File: src/rtl/lstm_gate_mac_if.sv
// Purpose : handshake/data bundle between the upstream term source and lstm_gate_mac.
// Latency : n/a (wires only).
// Backpr. : x_valid/x_ready for terms, z_valid/z_ready for results.
// Ports   : start/bias request, x_valid/x_data/w_data/x_ready term channel,
//           z_value/z_valid/z_ready result channel, busy status.
interface lstm_gate_mac_if;
  logic       start;
  logic [7:0] bias;
  logic       x_valid;
  logic [7:0] x_data;
  logic [7:0] w_data;
  logic       x_ready;
  logic [7:0] z_value;
  logic       z_valid;
  logic       z_ready;
  logic       busy;

  // master drives requests and terms and accepts results
  modport master (
    output start, bias, x_valid, x_data, w_data, z_ready,
    input  x_ready, z_value, z_valid, busy
  );

  // slave is the MAC itself
  modport slave (
    input  start, bias, x_valid, x_data, w_data, z_ready,
    output x_ready, z_value, z_valid, busy
  );
endinterface

File: src/rtl/lstm_gate_mac.sv
// Purpose : LSTM gate pre-activation, z = sat8((bias<<FRAC + sum x*w) >>> FRAC), Q3.4 in/out.
// Latency : z_valid rises on the 2nd edge counting the edge that accepts the last term.
// Backpr. : terms stall freely via x_valid; the result is held in OUT until z_ready.
// Ports   : clk, rst (sync active-low), bus (lstm_gate_mac_if.slave: start/bias,
//           x_valid/x_data/w_data/x_ready, z_value/z_valid/z_ready, busy).
module lstm_gate_mac #(
  parameter int N_INPUTS = 4,
  parameter int FRAC     = 4
) (
  input  logic           clk,
  input  logic           rst,
  lstm_gate_mac_if.slave bus
);

  localparam int ACC_W = 20;
  localparam int CNT_W = 5;
  localparam logic signed [ACC_W-1:0] SAT_MAX = 20'sd127;
  localparam logic signed [ACC_W-1:0] SAT_MIN = -20'sd128;

  typedef enum logic [1:0] {IDLE, ACC, SCALE, OUT} state_t;

  state_t                  state_q;
  logic signed [ACC_W-1:0] acc_q;
  logic [CNT_W-1:0]        cnt_q;
  logic [7:0]              z_value_q;
  logic                    z_valid_q;
  logic                    x_ready_q;
  logic                    busy_q;

  logic signed [15:0]      prod_d;
  logic signed [ACC_W-1:0] acc_sum_d;
  logic signed [ACC_W-1:0] bias_ext_d;
  logic signed [ACC_W-1:0] acc_shr_d;
  logic [7:0]              z_sat_d;
  logic                    term_acc_d;
  logic                    last_term_d;

  always_comb begin
    prod_d      = $signed(bus.x_data) * $signed(bus.w_data);
    acc_sum_d   = acc_q + $signed({{(ACC_W-16){prod_d[15]}}, prod_d});
    // bias is Q3.4; shifting by FRAC aligns it with the Q6.8 products
    bias_ext_d  = $signed({{(ACC_W-8){bus.bias[7]}}, bus.bias}) <<< FRAC;
    // arithmetic shift floors toward minus infinity
    acc_shr_d   = acc_q >>> FRAC;
    if (acc_shr_d > SAT_MAX) begin
      z_sat_d = 8'h7f;
    end else if (acc_shr_d < SAT_MIN) begin
      z_sat_d = 8'h80;
    end else begin
      z_sat_d = acc_shr_d[7:0];
    end
    term_acc_d  = (state_q == ACC) && bus.x_valid && x_ready_q;
    last_term_d = term_acc_d && (cnt_q == CNT_W'(N_INPUTS - 1));
  end

  always_ff @(posedge clk) begin
    if (!rst) begin
      state_q   <= IDLE;
      acc_q     <= '0;
      cnt_q     <= '0;
      z_value_q <= '0;
      z_valid_q <= 1'b0;
      x_ready_q <= 1'b0;
      busy_q    <= 1'b0;
    end else begin
      case (state_q)
        IDLE: begin
          if (bus.start) begin
            state_q   <= ACC;
            acc_q     <= bias_ext_d;
            cnt_q     <= '0;
            x_ready_q <= 1'b1;
            busy_q    <= 1'b1;
          end
        end
        ACC: begin
          if (term_acc_d) begin
            acc_q <= acc_sum_d;
            cnt_q <= cnt_q + CNT_W'(1);
            if (last_term_d) begin
              state_q   <= SCALE;
              x_ready_q <= 1'b0;
            end
          end
        end
        SCALE: begin
          z_value_q <= z_sat_d;
          z_valid_q <= 1'b1;
          state_q   <= OUT;
        end
        OUT: begin
          // z_value_q is left alone so the last result stays readable in IDLE
          if (bus.z_ready) begin
            z_valid_q <= 1'b0;
            busy_q    <= 1'b0;
            state_q   <= IDLE;
          end
        end
        default: begin
          state_q   <= IDLE;
          x_ready_q <= 1'b0;
          z_valid_q <= 1'b0;
          busy_q    <= 1'b0;
        end
      endcase
    end
  end

  assign bus.x_ready = x_ready_q;
  assign bus.z_value = z_value_q;
  assign bus.z_valid = z_valid_q;
  assign bus.busy    = busy_q;

endmodule
File: src/flat_wrapper.sv
// flat-port wrapper written by rule: the top's interface ports become plain ports
module lstm_gate_mac_flat 
#(
  parameter int N_INPUTS = 4,
  parameter int FRAC     = 4
)
  (clk, rst, bus_start, bus_bias, bus_x_valid, bus_x_data, bus_w_data, bus_z_ready, bus_x_ready, bus_z_value, bus_z_valid, bus_busy);
  lstm_gate_mac_if bus_i ();
  input  logic clk;
  input  logic rst;
  input wire logic [$bits(bus_i.start)-1:0] bus_start;
  input wire logic [$bits(bus_i.bias)-1:0] bus_bias;
  input wire logic [$bits(bus_i.x_valid)-1:0] bus_x_valid;
  input wire logic [$bits(bus_i.x_data)-1:0] bus_x_data;
  input wire logic [$bits(bus_i.w_data)-1:0] bus_w_data;
  input wire logic [$bits(bus_i.z_ready)-1:0] bus_z_ready;
  output wire logic [$bits(bus_i.x_ready)-1:0] bus_x_ready;
  output wire logic [$bits(bus_i.z_value)-1:0] bus_z_value;
  output wire logic [$bits(bus_i.z_valid)-1:0] bus_z_valid;
  output wire logic [$bits(bus_i.busy)-1:0] bus_busy;
  assign bus_i.start = bus_start;
  assign bus_i.bias = bus_bias;
  assign bus_i.x_valid = bus_x_valid;
  assign bus_i.x_data = bus_x_data;
  assign bus_i.w_data = bus_w_data;
  assign bus_i.z_ready = bus_z_ready;
  assign bus_x_ready = bus_i.x_ready;
  assign bus_z_value = bus_i.z_value;
  assign bus_z_valid = bus_i.z_valid;
  assign bus_busy = bus_i.busy;
  lstm_gate_mac #(.N_INPUTS(N_INPUTS), .FRAC(FRAC)) u_core (.clk(clk), .rst(rst), .bus(bus_i));
endmodule
File: config.mk
export PLATFORM = ihp-sg13g2
export DESIGN_NAME = lstm_gate_mac_flat
export DESIGN_NICKNAME = d
export VERILOG_FILES = /design/src/rtl/lstm_gate_mac_if.sv /design/src/rtl/lstm_gate_mac.sv /design/src/flat_wrapper.sv
export SDC_FILE = /design/constraint.sdc
export NUM_CORES = 1
export LEC_CHECK = 0
export BUFFER_PORTS_ARGS = -buffer_cell sg13g2_buf_2
export CORE_MARGIN = 20
export CORE_UTILIZATION = 55
export DETAILED_ROUTE_END_ITERATION = 7
export PLACE_DENSITY = 0.72
export SLEW_MARGIN = 10
export SYNTH_ARGS = -nofsm -noshare
export SYNTH_HDL_FRONTEND = slang
export SYNTH_SLANG_ARGS = --single-unit
File: constraint.sdc
create_clock -name clk -period 4.9 [get_ports clk]
set_input_delay 1.225 -clock clk [delete_from_list [all_inputs] [get_ports clk]]
set_output_delay 1.225 -clock clk [all_outputs]
set_load 0.05 [all_outputs]
==> impl_metrics.yaml, run 1 <==
status:
  status: "finished clean"
timing:
  setup_viol: 0
  clock_skew_ns: 0.00433
  max_freq_mhz: 227
  drv_slew: 0
  fin_setup_tns_ns: 0
  period_minus_slack_ns: 4.41
  drv_fanout: 0
  period_share_pct: 90.0
  fin_ws_ns: 0.491
  slew_headroom_pct: 81.5
  worst_slew_pin_slew_ns: 0.465
  rsz0062_at_grt: "no"
  hold_viol: 0
floorplanning:
  core_mm2: 0.0225
  pin_count: 40
  fp.dieW_um: 193
  initial_core_util_pct: 57.3
  placementRows: 39
  taps: 0
  die_area_mm2: 0.0373
  die_h_um: 193
global_route:
  use_metal2_pct: 23.6
  grt_usage_pct: 9.07
  grt_max_degree: 9
  use_metal4_pct: 0.0121
  antenna_found_initial: 0
  use_metal3_pct: 13.8
  grt_pass1_vias: 7080
  grt_pass1_wl_mm: 41.3
  busiest_layer: "Metal2"
  overflow: 0
drt:
  wl_mm: 25.2
  via_count: 7515
  antenna_left: 0
  drt_iter0_drc: 494
  drc: 0
  wl_per_cell_um: 21.2
  via_per_inst: 6.33
  dr.pass1.iters: 5
worst_setup_path:
  critPathTopFamily: "simple AND/OR/NAND/NOR gates"
  critPathBufInv: 3
  worstPathArrival_ns: 4.45
  slowest_stage: "nand3b_1"
  critPathMaxFanout: 8
  slowest_delay_ns: 0.30
  rr_worst_depth: 18
  cp-end-kind: "flop"
  path_depth: 21
  worstPathCellList: "buf_2, buf_1, nand2_1, xor2_1, xor2_1, or3_1, nand3b_1, nand3_1, nand4_1, nor4_1, nor3_1, or2_1, a21oi_1, a221oi_1, a221oi_1, buf_1, nand2_2, a22oi_1, nand3_1, xor2_1, o21ai_1"
  crit_top_cell: "xor2_1"
  start_kind: "input port"
  path_class: "input port to flop"
  cp.required_ns: 4.94
yosys:
  synth_area_leaders: "dfrbpq_1, xnor2_1, nand2_1"
  synth_warnings: 1
  netlist_area_mm2: 0.0129
  yosysMostFrequentCell: "nand2_1"
  yosysTopAreaCell: "dfrbpq_1"
  netlist_instances: 1119
  synth.avg_cell_area_um2: 11.5
  synth_seq_cells: 38
  synth_seq_area_share_pct: 14.4
  synth_cell_types: 35
  synth_top_area_share_pct: 14.4
  synth_ff_type: "dfrbpq_1"
  netlist_top_cells_count: "nand2_1, xnor2_1, o21ai_1"
layout:
  layout.nets: 1217
  synthToLayoutAreaGrowth_pct: 2.52
  fin_util_pct: 58.7
  diodes: 0
  drive_gt1_share_pct: 5.81
clock_tree:
  cts_resized: 0
  numCtsBuffers: 9
  cts_tree: "built"
  clk_pin_slew_ns: 0.03
  post-cts-setup-buffers: 0
  cts_buffer_depth: 2
  clk_latency_ns: 0.17
  clock_sinks: 38
  cts.root.buffer_cell: "buf_8"
  cts_hold_buffers: 0
  htreeDepth: 3
place:
  place_congestion: 0.512
  portBuffers: 39
  place.detailed.hpwl_mm: 20.9
  place_ws_ns: 0.308
run:
  max_cap_violations: 0
pwr:
  p_leak_nw: 616
  p_per_area_mw_per_mm2: 133
  max-vdd-ir-drop_uv: 3350
  fin_total_pwr_w: 0.00176
min_path:
  hold_depth: 2
  min_path_type: "flop to flop"
where the power goes:
part / internal [W] / switching (W) / total [W]
sequential: 0.000460 / 0.0000229 / 0.000483
clock: 0.000136 / 0.0000838 / 0.000220
combinational: 0.000429 / 0.000631 / 0.00106
total: 0.00103 / 0.000737 / 0.00176
cells in the final DEF (no fill, tap or decap), types with 8 or more instances in the layout:
master / synthesis / final
nor4_1: 12 / 12
nor2_1: 84 / 84
and4_1: 9 / 9
inv_1: 29 / 31
nand2_1: 153 / 153
a221oi_1: 25 / 25
a21oi_1: 92 / 92
and2_1: 30 / 30
o21ai_1: 110 / 110
and3_1: 8 / 8
or2_1: 22 / 22
nand3_1: 39 / 39
nand2_2: 9 / 9
a21o_1: 35 / 35
nand4_1: 25 / 25
a22oi_1: 36 / 36
dfrbpq_1: 38 / 38
nand2b_1: 34 / 34
buf_8: 17 / 9
buf_1: 52 / 77
xor2_1: 39 / 39
xnor2_1: 114 / 114
nor3_1: 26 / 26
buf_2: 15 / 40
or3_1: 13 / 13
nor2b_1: 12 / 12
tiehi: 1 / 38
worst register-to-register path: stages, from the launching register on:
cell and delay, ns:
dfrbpq_1 0.27, o21ai_1 0.13, a221oi_1 0.21, or3_1 0.16
nand3b_1 0.30, nand3_1 0.11, nand4_1 0.25, nor4_1 0.23
nor3_1 0.14, or2_1 0.14, a21oi_1 0.07, a221oi_1 0.14
a221oi_1 0.15, buf_1 0.19, nand2_2 0.09, a22oi_1 0.10
nand3_1 0.17, xor2_1 0.14, o21ai_1 0.09
final timing paths:
path / startpoint / end / slack (ns)
worst max-delay path: bus_x_data[1] / u_core.acc_q[17] / 0.49
worst min-delay path: u_core.bus.z_value[4] / u_core.bus.z_value[4] / 0.30
worst max register to register: u_core.acc_q[1] / u_core.acc_q[17] / 1.69
worst min register to register: u_core.bus.z_value[4] / u_core.bus.z_value[4] / 0.30
area by class of cell:
| cell class | instances | area [um^2] |
|---|---|---|
| Multi-Input combinational cell | 955 | 9780 |
| Fill cell | 1373 | 9280 |
| Sequential cell | 38 | 1860 |
| Timing Repair Buffer | 117 | 922 |
| Tie cell | 38 | 276 |
| Clock buffer | 9 | 212 |
| Inverter | 29 | 158 |
| Clock inverter | 2 | 10.9 |
routing by layer:
metal / vias to the layer above / routed length (um)
Metal1: 3983 / -
Metal2: 3352 / 13700
Metal3: 175 / 10500
Metal4: 5 / 946
Metal5: - / 33
through the flow:
| stage | instances | hold WS [ns] | instance area (um^2) |
|---|---|---|---|
| after global routing | 1188 | 0.318 | 13200 |
| final | 1188 | 0.298 | 13200 |
| after global placement | 1177 | 0.283 | 13000 |
| after detailed placement | 1177 | 0.292 | 13000 |
| after CTS | 1188 | 0.300 | 13200 |
| after floorplan | 1156 | 0.287 | 13200 |
sequential cells by signal (all words and copies together), names as in the netlist:
register / cells
u_core.state_q: 2
u_core.bus.x_ready: 1
u_core.acc_q: 20
u_core.cnt_q: 5
u_core.bus.z_value: 8
u_core.bus.busy: 1
u_core.bus.z_valid: 1
logic make-up (layout without fill, tap and decap cells):
family,count (synthesis),after routing,share of synthesized area (%)
xor gates and xnor gates,153,153,17.2
other,1,38,0.0563
muxes,7,7,0.985
AOI/OAI and AO/OA,302,302,24.0
buffers and inverters,125,157,9.67
DFF,38,38,14.4
and+or+nand+nor,493,493,33.7
No activity file was read; power rests on OpenSTA's default activity.
==> run 2, diff against run 1 <==
--- a/config.mk
+++ b/config.mk
@@ -9,8 +9,10 @@
 export CORE_MARGIN = 20
 export CORE_UTILIZATION = 55
 export DETAILED_ROUTE_END_ITERATION = 7
-export PLACE_DENSITY = 0.72
+export MAX_ROUTING_LAYER = Metal4
+export PLACE_DENSITY = 0.75
 export SLEW_MARGIN = 10
 export SYNTH_ARGS = -nofsm -noshare
 export SYNTH_HDL_FRONTEND = slang
 export SYNTH_SLANG_ARGS = --single-unit
+export TNS_END_PERCENT = 50
==> constraint.sdc (replaced) <==
create_clock -name clk -period 3.6 [get_ports clk]
set_input_delay 0.9 -clock clk [delete_from_list [all_inputs] [get_ports clk]]
set_output_delay 0.9 -clock clk [all_outputs]
set_load 0.05 [all_outputs]
==> run 2 against run 1 <==
Against the previous run: critical path type unchanged; critical endpoint is now u_core.acc_q[18]; the run now ends with negative setup slack unresolved; largest cell class unchanged; sequential share of layout area is 2.5 points lower; clock power increased by 36%; largest power group unchanged; non-clock buffer count increased by 277; highest routed layer is now Metal4.
==> impl_metrics.yaml, run 2 (same netlist as run 1, synthesis figures left out) <==
layout:
  regMostFlops: "u_core.acc_q"
  layout.nets: 1494
  synthToLayoutAreaGrowth_pct: 24.7
  diodes: 0
  drive_gt1_share_pct: 11.7
  fin_util_pct: 71.5
  largest_register_ffs: 20
  final_common_cell: "buf_1"
  final_cell_mix: "buf_1, nand2_1, xnor2_1, o21ai_1, a21oi_1"
pwr:
  p_leak_nw: 497
  p_switching_w: 0.00112
  sequentialPowerShare_pct: 24.0
  p_per_area_mw_per_mm2: 170
  clock_power_share_pct: 11.0
  power.internal_w: 0.00162
  swShare_pct: 40.9
  pwr-share-comb_pct: 65.0
  max-vdd-ir-drop_uv: 5430
worst_setup_path:
  start_kind: "input port"
  cp.required_ns: 3.65
  slowest_stage: "xnor2_1"
  cp-end-kind: "flop"
  critPathMaxFanout: 8
  worstPathCellList: "buf_16, buf_16, buf_16, buf_1, nand2_1, xnor2_1, xnor2_1, buf_1, xor2_1, a21oi_2, nand4_1, and4_1, a21o_1, nand4_1, buf_2, a21oi_2, a221oi_1, a221oi_1, buf_2, nand2_2, a22oi_1, nand3_1, mux2_1, a21oi_2"
  slowest_delay_ns: 0.19
  critPathLaunch: "bus_w_data[4]"
  r2r_start: "u_core.acc_q[8]"
  path_class: "input port to flop"
  worstPathArrival_ns: 3.69
floorplanning:
  die_area_mm2: 0.0373
  placementRows: 39
  die_h_um: 193
  initial_core_util_pct: 57.3
  fp.dieW_um: 193
  pin_count: 40
  core_mm2: 0.0225
  taps: 0
place:
  portBuffers: 39
  place_congestion: 0.593
  place.detailed.hpwl_mm: 22.5
timing:
  holdWs_ns: 0.293
  worst_slew_pin_slew_ns: 0.358
  max_freq_mhz: 274
  period_share_pct: 101
  setup_viol: 5
  slew_headroom_pct: 85.7
  clock_skew_ns: 0.00222
  fin_ws_ns: -0.0448
  drv_slew: 0
  hold_viol: 0
  drv_fanout: 0
  rsz0062_at_grt: "yes"
  period_minus_slack_ns: 3.64
drt:
  via_per_inst: 6.00
  wl_per_cell_um: 19.8
  dr.pass1.iters: 4
  antenna_left: 0
  drc: 0
  drt_iter0_drc: 576
  via_count: 8794
  wl_mm: 28.9
clock_tree:
  cts_buffer_depth: 2
  htreeDepth: 3
  clk_pin_slew_ns: 0.03
  cts.root.buffer_cell: "buf_8"
  clk_latency_ns: 0.17
  cts_tree: "built"
  clock_sinks: 38
  numCtsBuffers: 9
global_route:
  grt_pass1_vias: 7885
  overflow: 0
  grt_max_degree: 9
  grt_usage_pct: 13.4
  antenna_found_initial: 0
  grt_pass1_wl_mm: 44.7
min_path:
  holdCritStartpoint: "u_core.bus.z_value[4]"
  min_path_type: "flop to flop"
status:
  status: "finished, violations left"
  violations: "negative setup slack"
run:
  max_cap_violations: 0
==> run 2: routing by layer <==
metal	share of wire (%)	GRT usage, %	vias to the layer above	wire length (um)
Metal1	-	-	4539	-
Metal2	54	26.1	3911	15800
Metal3	39	14.0	344	11400
Metal4	6.3	0	0	1830
Metal5	0	-	-	0
==> run 2: final cells by class <==
class	instances	area (um^2)
multi-input combinational	955	9980
tie	38	276
clock buffer	9	212
inverter	29	158
fill	1160	6420
clock inverter	2	10.9
sequential	38	1860
timing repair buffer	394	3580
==> run 2: critical path: cells and delay by family <==
kind	cells	cell delay, ns
buffers and inverters	7	0.62
AND/OR/NAND/NOR	6	0.70
AO/OA/AOI/OAI	7	0.81
XOR/XNOR	3	0.49
multiplexers	1	0.18
==> run 2: final timing paths <==
check                           to  slack [ns]  cells after the start
max reg2reg       u_core.acc_q[18]        0.62                     21
max               u_core.acc_q[18]       -0.04                     24
min reg2reg  u_core.bus.z_value[4]        0.29                      2
min          u_core.bus.z_value[4]        0.29                      2
==> run 2: what timing repair did <==
item                       in CTS  in global routing
pin swaps                       8                 91
hold buffers                    0                  0
gates cloned                    0                  0
setup endpoints to repair       4                  6
gates resized for setup         0                 84
setup buffers                   1                 50
==> run 2: power by group through the flow <==
stage	clock network, W	registers (W)	logic [W]
2_1_floorplan	0	0.000665	0.00120
3_3_place_gp	0	0.000661	0.00159
3_5_place_dp	0	0.000662	0.00163
4_1_cts	0.000304	0.000657	0.00164
5_1_grt	0.000324	0.000661	0.00195
6_report	0.000300	0.000657	0.00178
==> run 2: through the flow <==
step | instance area (um^2) | setup WS (ns) | TNS, ns | power (W) | std cells
detailed placement | 14900 | -0.184 | -0.726 | 0.00229 | 1403
global placement | 14900 | -0.0864 | -0.331 | 0.00226 | 1403
finish | 16100 | -0.0448 | -0.146 | 0.00274 | 1465
global route | 16100 | -0.295 | -1.58 | 0.00294 | 1465
floorplan | 13200 | 0.0753 | 0 | 0.00186 | 1156
CTS | 15100 | 0.00404 | 0 | 0.00261 | 1415
==> run 3, diff against run 2 <==
--- a/config.mk
+++ b/config.mk
@@ -8,6 +8,7 @@
 export BUFFER_PORTS_ARGS = -buffer_cell sg13g2_buf_2
 export CORE_MARGIN = 20
 export CORE_UTILIZATION = 55
+export CTS_BUF_LIST = sg13g2_buf_8
 export DETAILED_ROUTE_END_ITERATION = 7
 export MAX_ROUTING_LAYER = Metal4
 export PLACE_DENSITY = 0.75
==> constraint.sdc (replaced) <==
create_clock -name clk -period 3.6 [get_ports clk]
set_input_delay 0.72 -clock clk [delete_from_list [all_inputs] [get_ports clk]]
set_output_delay 0.72 -clock clk [all_outputs]
set_load 0.05 [all_outputs]
==> run 3 against run 2 <==
Against the previous run: the run now ends clean; largest power group unchanged; cell area decreased by 7.6%; non-clock buffer count down 153; critical path depth is 2 lower; routed wire length down 7.9%.
==> impl_metrics.yaml, run 3 (same netlist as run 1, synthesis figures left out) <==
status:
  status: "finished clean"
worst_setup_path:
  worstPathArrival_ns: 3.57
  r2r_start: "u_core.acc_q[6]"
  worstReg2RegEnd: "u_core.acc_q[18]"
  worstPathCellList: "buf_4, nand2_2, xor2_1, xnor2_1, buf_1, o21ai_1, nand4_1, buf_2, and4_1, nor4_2, xnor2_1, and2_1, a221oi_1, or3_1, a221oi_1, a221oi_1, buf_2, o21ai_1, a22oi_1, nand3_1, mux2_1, a21oi_2"
  cp-end-kind: "flop"
  crit_top_cell: "a221oi_1"
  slowest_stage: "nor4_2"
  slowest_delay_ns: 0.20
  rr_worst_depth: 19
  reg2reg_slack_ns: 0.60
  cp.required_ns: 3.65
  critPathMaxFanout: 5
  start_kind: "input port"
  path_class: "input port to flop"
floorplanning:
  pin_count: 40
  core_mm2: 0.0225
  die_area_mm2: 0.0373
  die_h_um: 193
  placementRows: 39
  taps: 0
  initial_core_util_pct: 57.3
  fp.dieW_um: 193
layout:
  fin_area_mm2: 0.0149
  final_cell_mix: "buf_1, nand2_1, xnor2_1, o21ai_1, a21oi_1"
  layout.cells.non_filler: 1312
  synthToLayoutAreaGrowth_pct: 15.3
  final_common_cell: "buf_1"
  drive_gt1_share_pct: 10.2
  largest_register_ffs: 20
  fillers: 1251
  diodes: 0
  regMostFlops: "u_core.acc_q"
  layout.nets: 1341
timing:
  drv_slew: 0
  slew_headroom_pct: 83.2
  clock_skew_ns: 0.00180
  period_minus_slack_ns: 3.53
  fin_setup_tns_ns: 0
  drv_fanout: 0
  max_freq_mhz: 283
  worst_slew_pin_slew_ns: 0.422
  setup_viol: 0
  hold_viol: 0
  fin_ws_ns: 0.0706
  period_share_pct: 98.0
  rsz0062_at_grt: "yes"
pwr:
  fin_total_pwr_w: 0.00260
  p_per_area_mw_per_mm2: 175
  swShare_pct: 40.8
  p_leak_nw: 551
  clock_power_share_pct: 11.2
  power.internal_w: 0.00154
  sequentialPowerShare_pct: 25.2
  pwr-share-comb_pct: 63.5
  max-vdd-ir-drop_uv: 3610
  p_switching_w: 0.00106
min_path:
  min_path_type: "flop to flop"
  holdCritStartpoint: "u_core.bus.z_value[5]"
  hold_end: "u_core.bus.z_value[5]"
  hold_depth: 2
clock_tree:
  cts_buffer_depth: 2
  clk_latency_ns: 0.17
  cts.root.buffer_cell: "buf_8"
  cts_hold_buffers: 0
  cts_tree: "built"
  htreeDepth: 3
  clk_pin_slew_ns: 0.03
  numCtsBuffers: 9
  clock_sinks: 38
place:
  portBuffers: 39
  place_ws_ns: -0.131
  place_congestion: 0.596
  placedCellCount: 1234
  place_area_mm2: 0.0135
  place.detailed.hpwl_mm: 20.9
drt:
  via_count: 8119
  dr.pass1.iters: 5
  antenna_left: 0
  wl_per_cell_um: 20.3
  wl_mm: 26.7
  wl_metal2_mm: 14.5
  dr_wl_metal3_mm: 10.7
  wl_metal4_mm: 1.46
  drt_iter0_drc: 504
  drc: 0
  via_per_inst: 6.19
global_route:
  antenna_found_initial: 0
  overflow: 0
  grt_pass1_wl_mm: 41.4
  grt_usage_pct: 12.5
  grt_pass1_vias: 7314
  grt_max_degree: 9
run:
  max_cap_violations: 0
==> run 3: how the worst max path moves through the flow <==
stage | start | endpoint | slack [ns]
2_1_floorplan | bus_w_data[6] | u_core.acc_q[18] | 0.26
3_3_place_gp | bus_w_data[0] | u_core.acc_q[16] | 0.01
6_report | bus_x_data[2] | u_core.acc_q[18] | 0.07
3_5_place_dp | bus_w_data[0] | u_core.acc_q[18] | -0.13
5_1_grt | bus_x_data[2] | u_core.acc_q[19] | -0.16
4_1_cts | bus_w_data[0] | u_core.acc_q[18] | 0.04
==> run 3: final cells by class <==
class / count / area [um^2] / share of cell area [%]
Clock buffer: 9 / 212 / 1.43
Tie cell: 38 / 276 / 1.86
Timing Repair Buffer: 241 / 2440 / 16.4
Sequential cell: 38 / 1860 / 12.5
Clock inverter: 2 / 10.9 / 0.0733
Multi-Input combinational cell: 955 / 9900 / 66.6
Inverter: 29 / 158 / 1.06
==> run 3: metal layers <==
| layer | global-route usage, % | up-vias | share of wire [%] |
|---|---|---|---|
| Metal3 | 13.6 | 280 | 40 |
| Metal5 | - | - | 0 |
| Metal1 | - | 4236 | - |
| Metal2 | 23.4 | 3603 | 54 |
| Metal4 | 0.0362 | 0 | 5.5 |
==> run 3: worst max-delay path: cells and delay by family <==
kind / cells / cell delay (ns)
and+or+nand+nor: 7 / 0.92
AOI/OAI and AO/OA: 7 / 0.79
xor gates and xnor gates: 3 / 0.49
buffers and inverters: 4 / 0.47
muxes: 1 / 0.19
==> run 3: metrics by stage <==
step                hold WS [ns]  utilization, %
floorplan                  0.287               -
global placement           0.285            60.1
detailed placement         0.289            60.1
CTS                        0.296            61.0
global route               0.305            66.0
finish                     0.291            66.0
==> run 3: power groups by stage <==
stage	clock, W	combinational [W]	sequential, W
floorplan	0	0.00120	0.000665
global placement	0	0.00145	0.000660
detailed placement	0	0.00148	0.000661
CTS	0.000298	0.00148	0.000656
global route	0.000314	0.00181	0.000660
finish	0.000292	0.00165	0.000656
==> run 3: what timing repair did <==
action,in CTS,in global routing
resized for setup,0,86
endpoints found under the setup margin,0,6
setup buffers,0,67
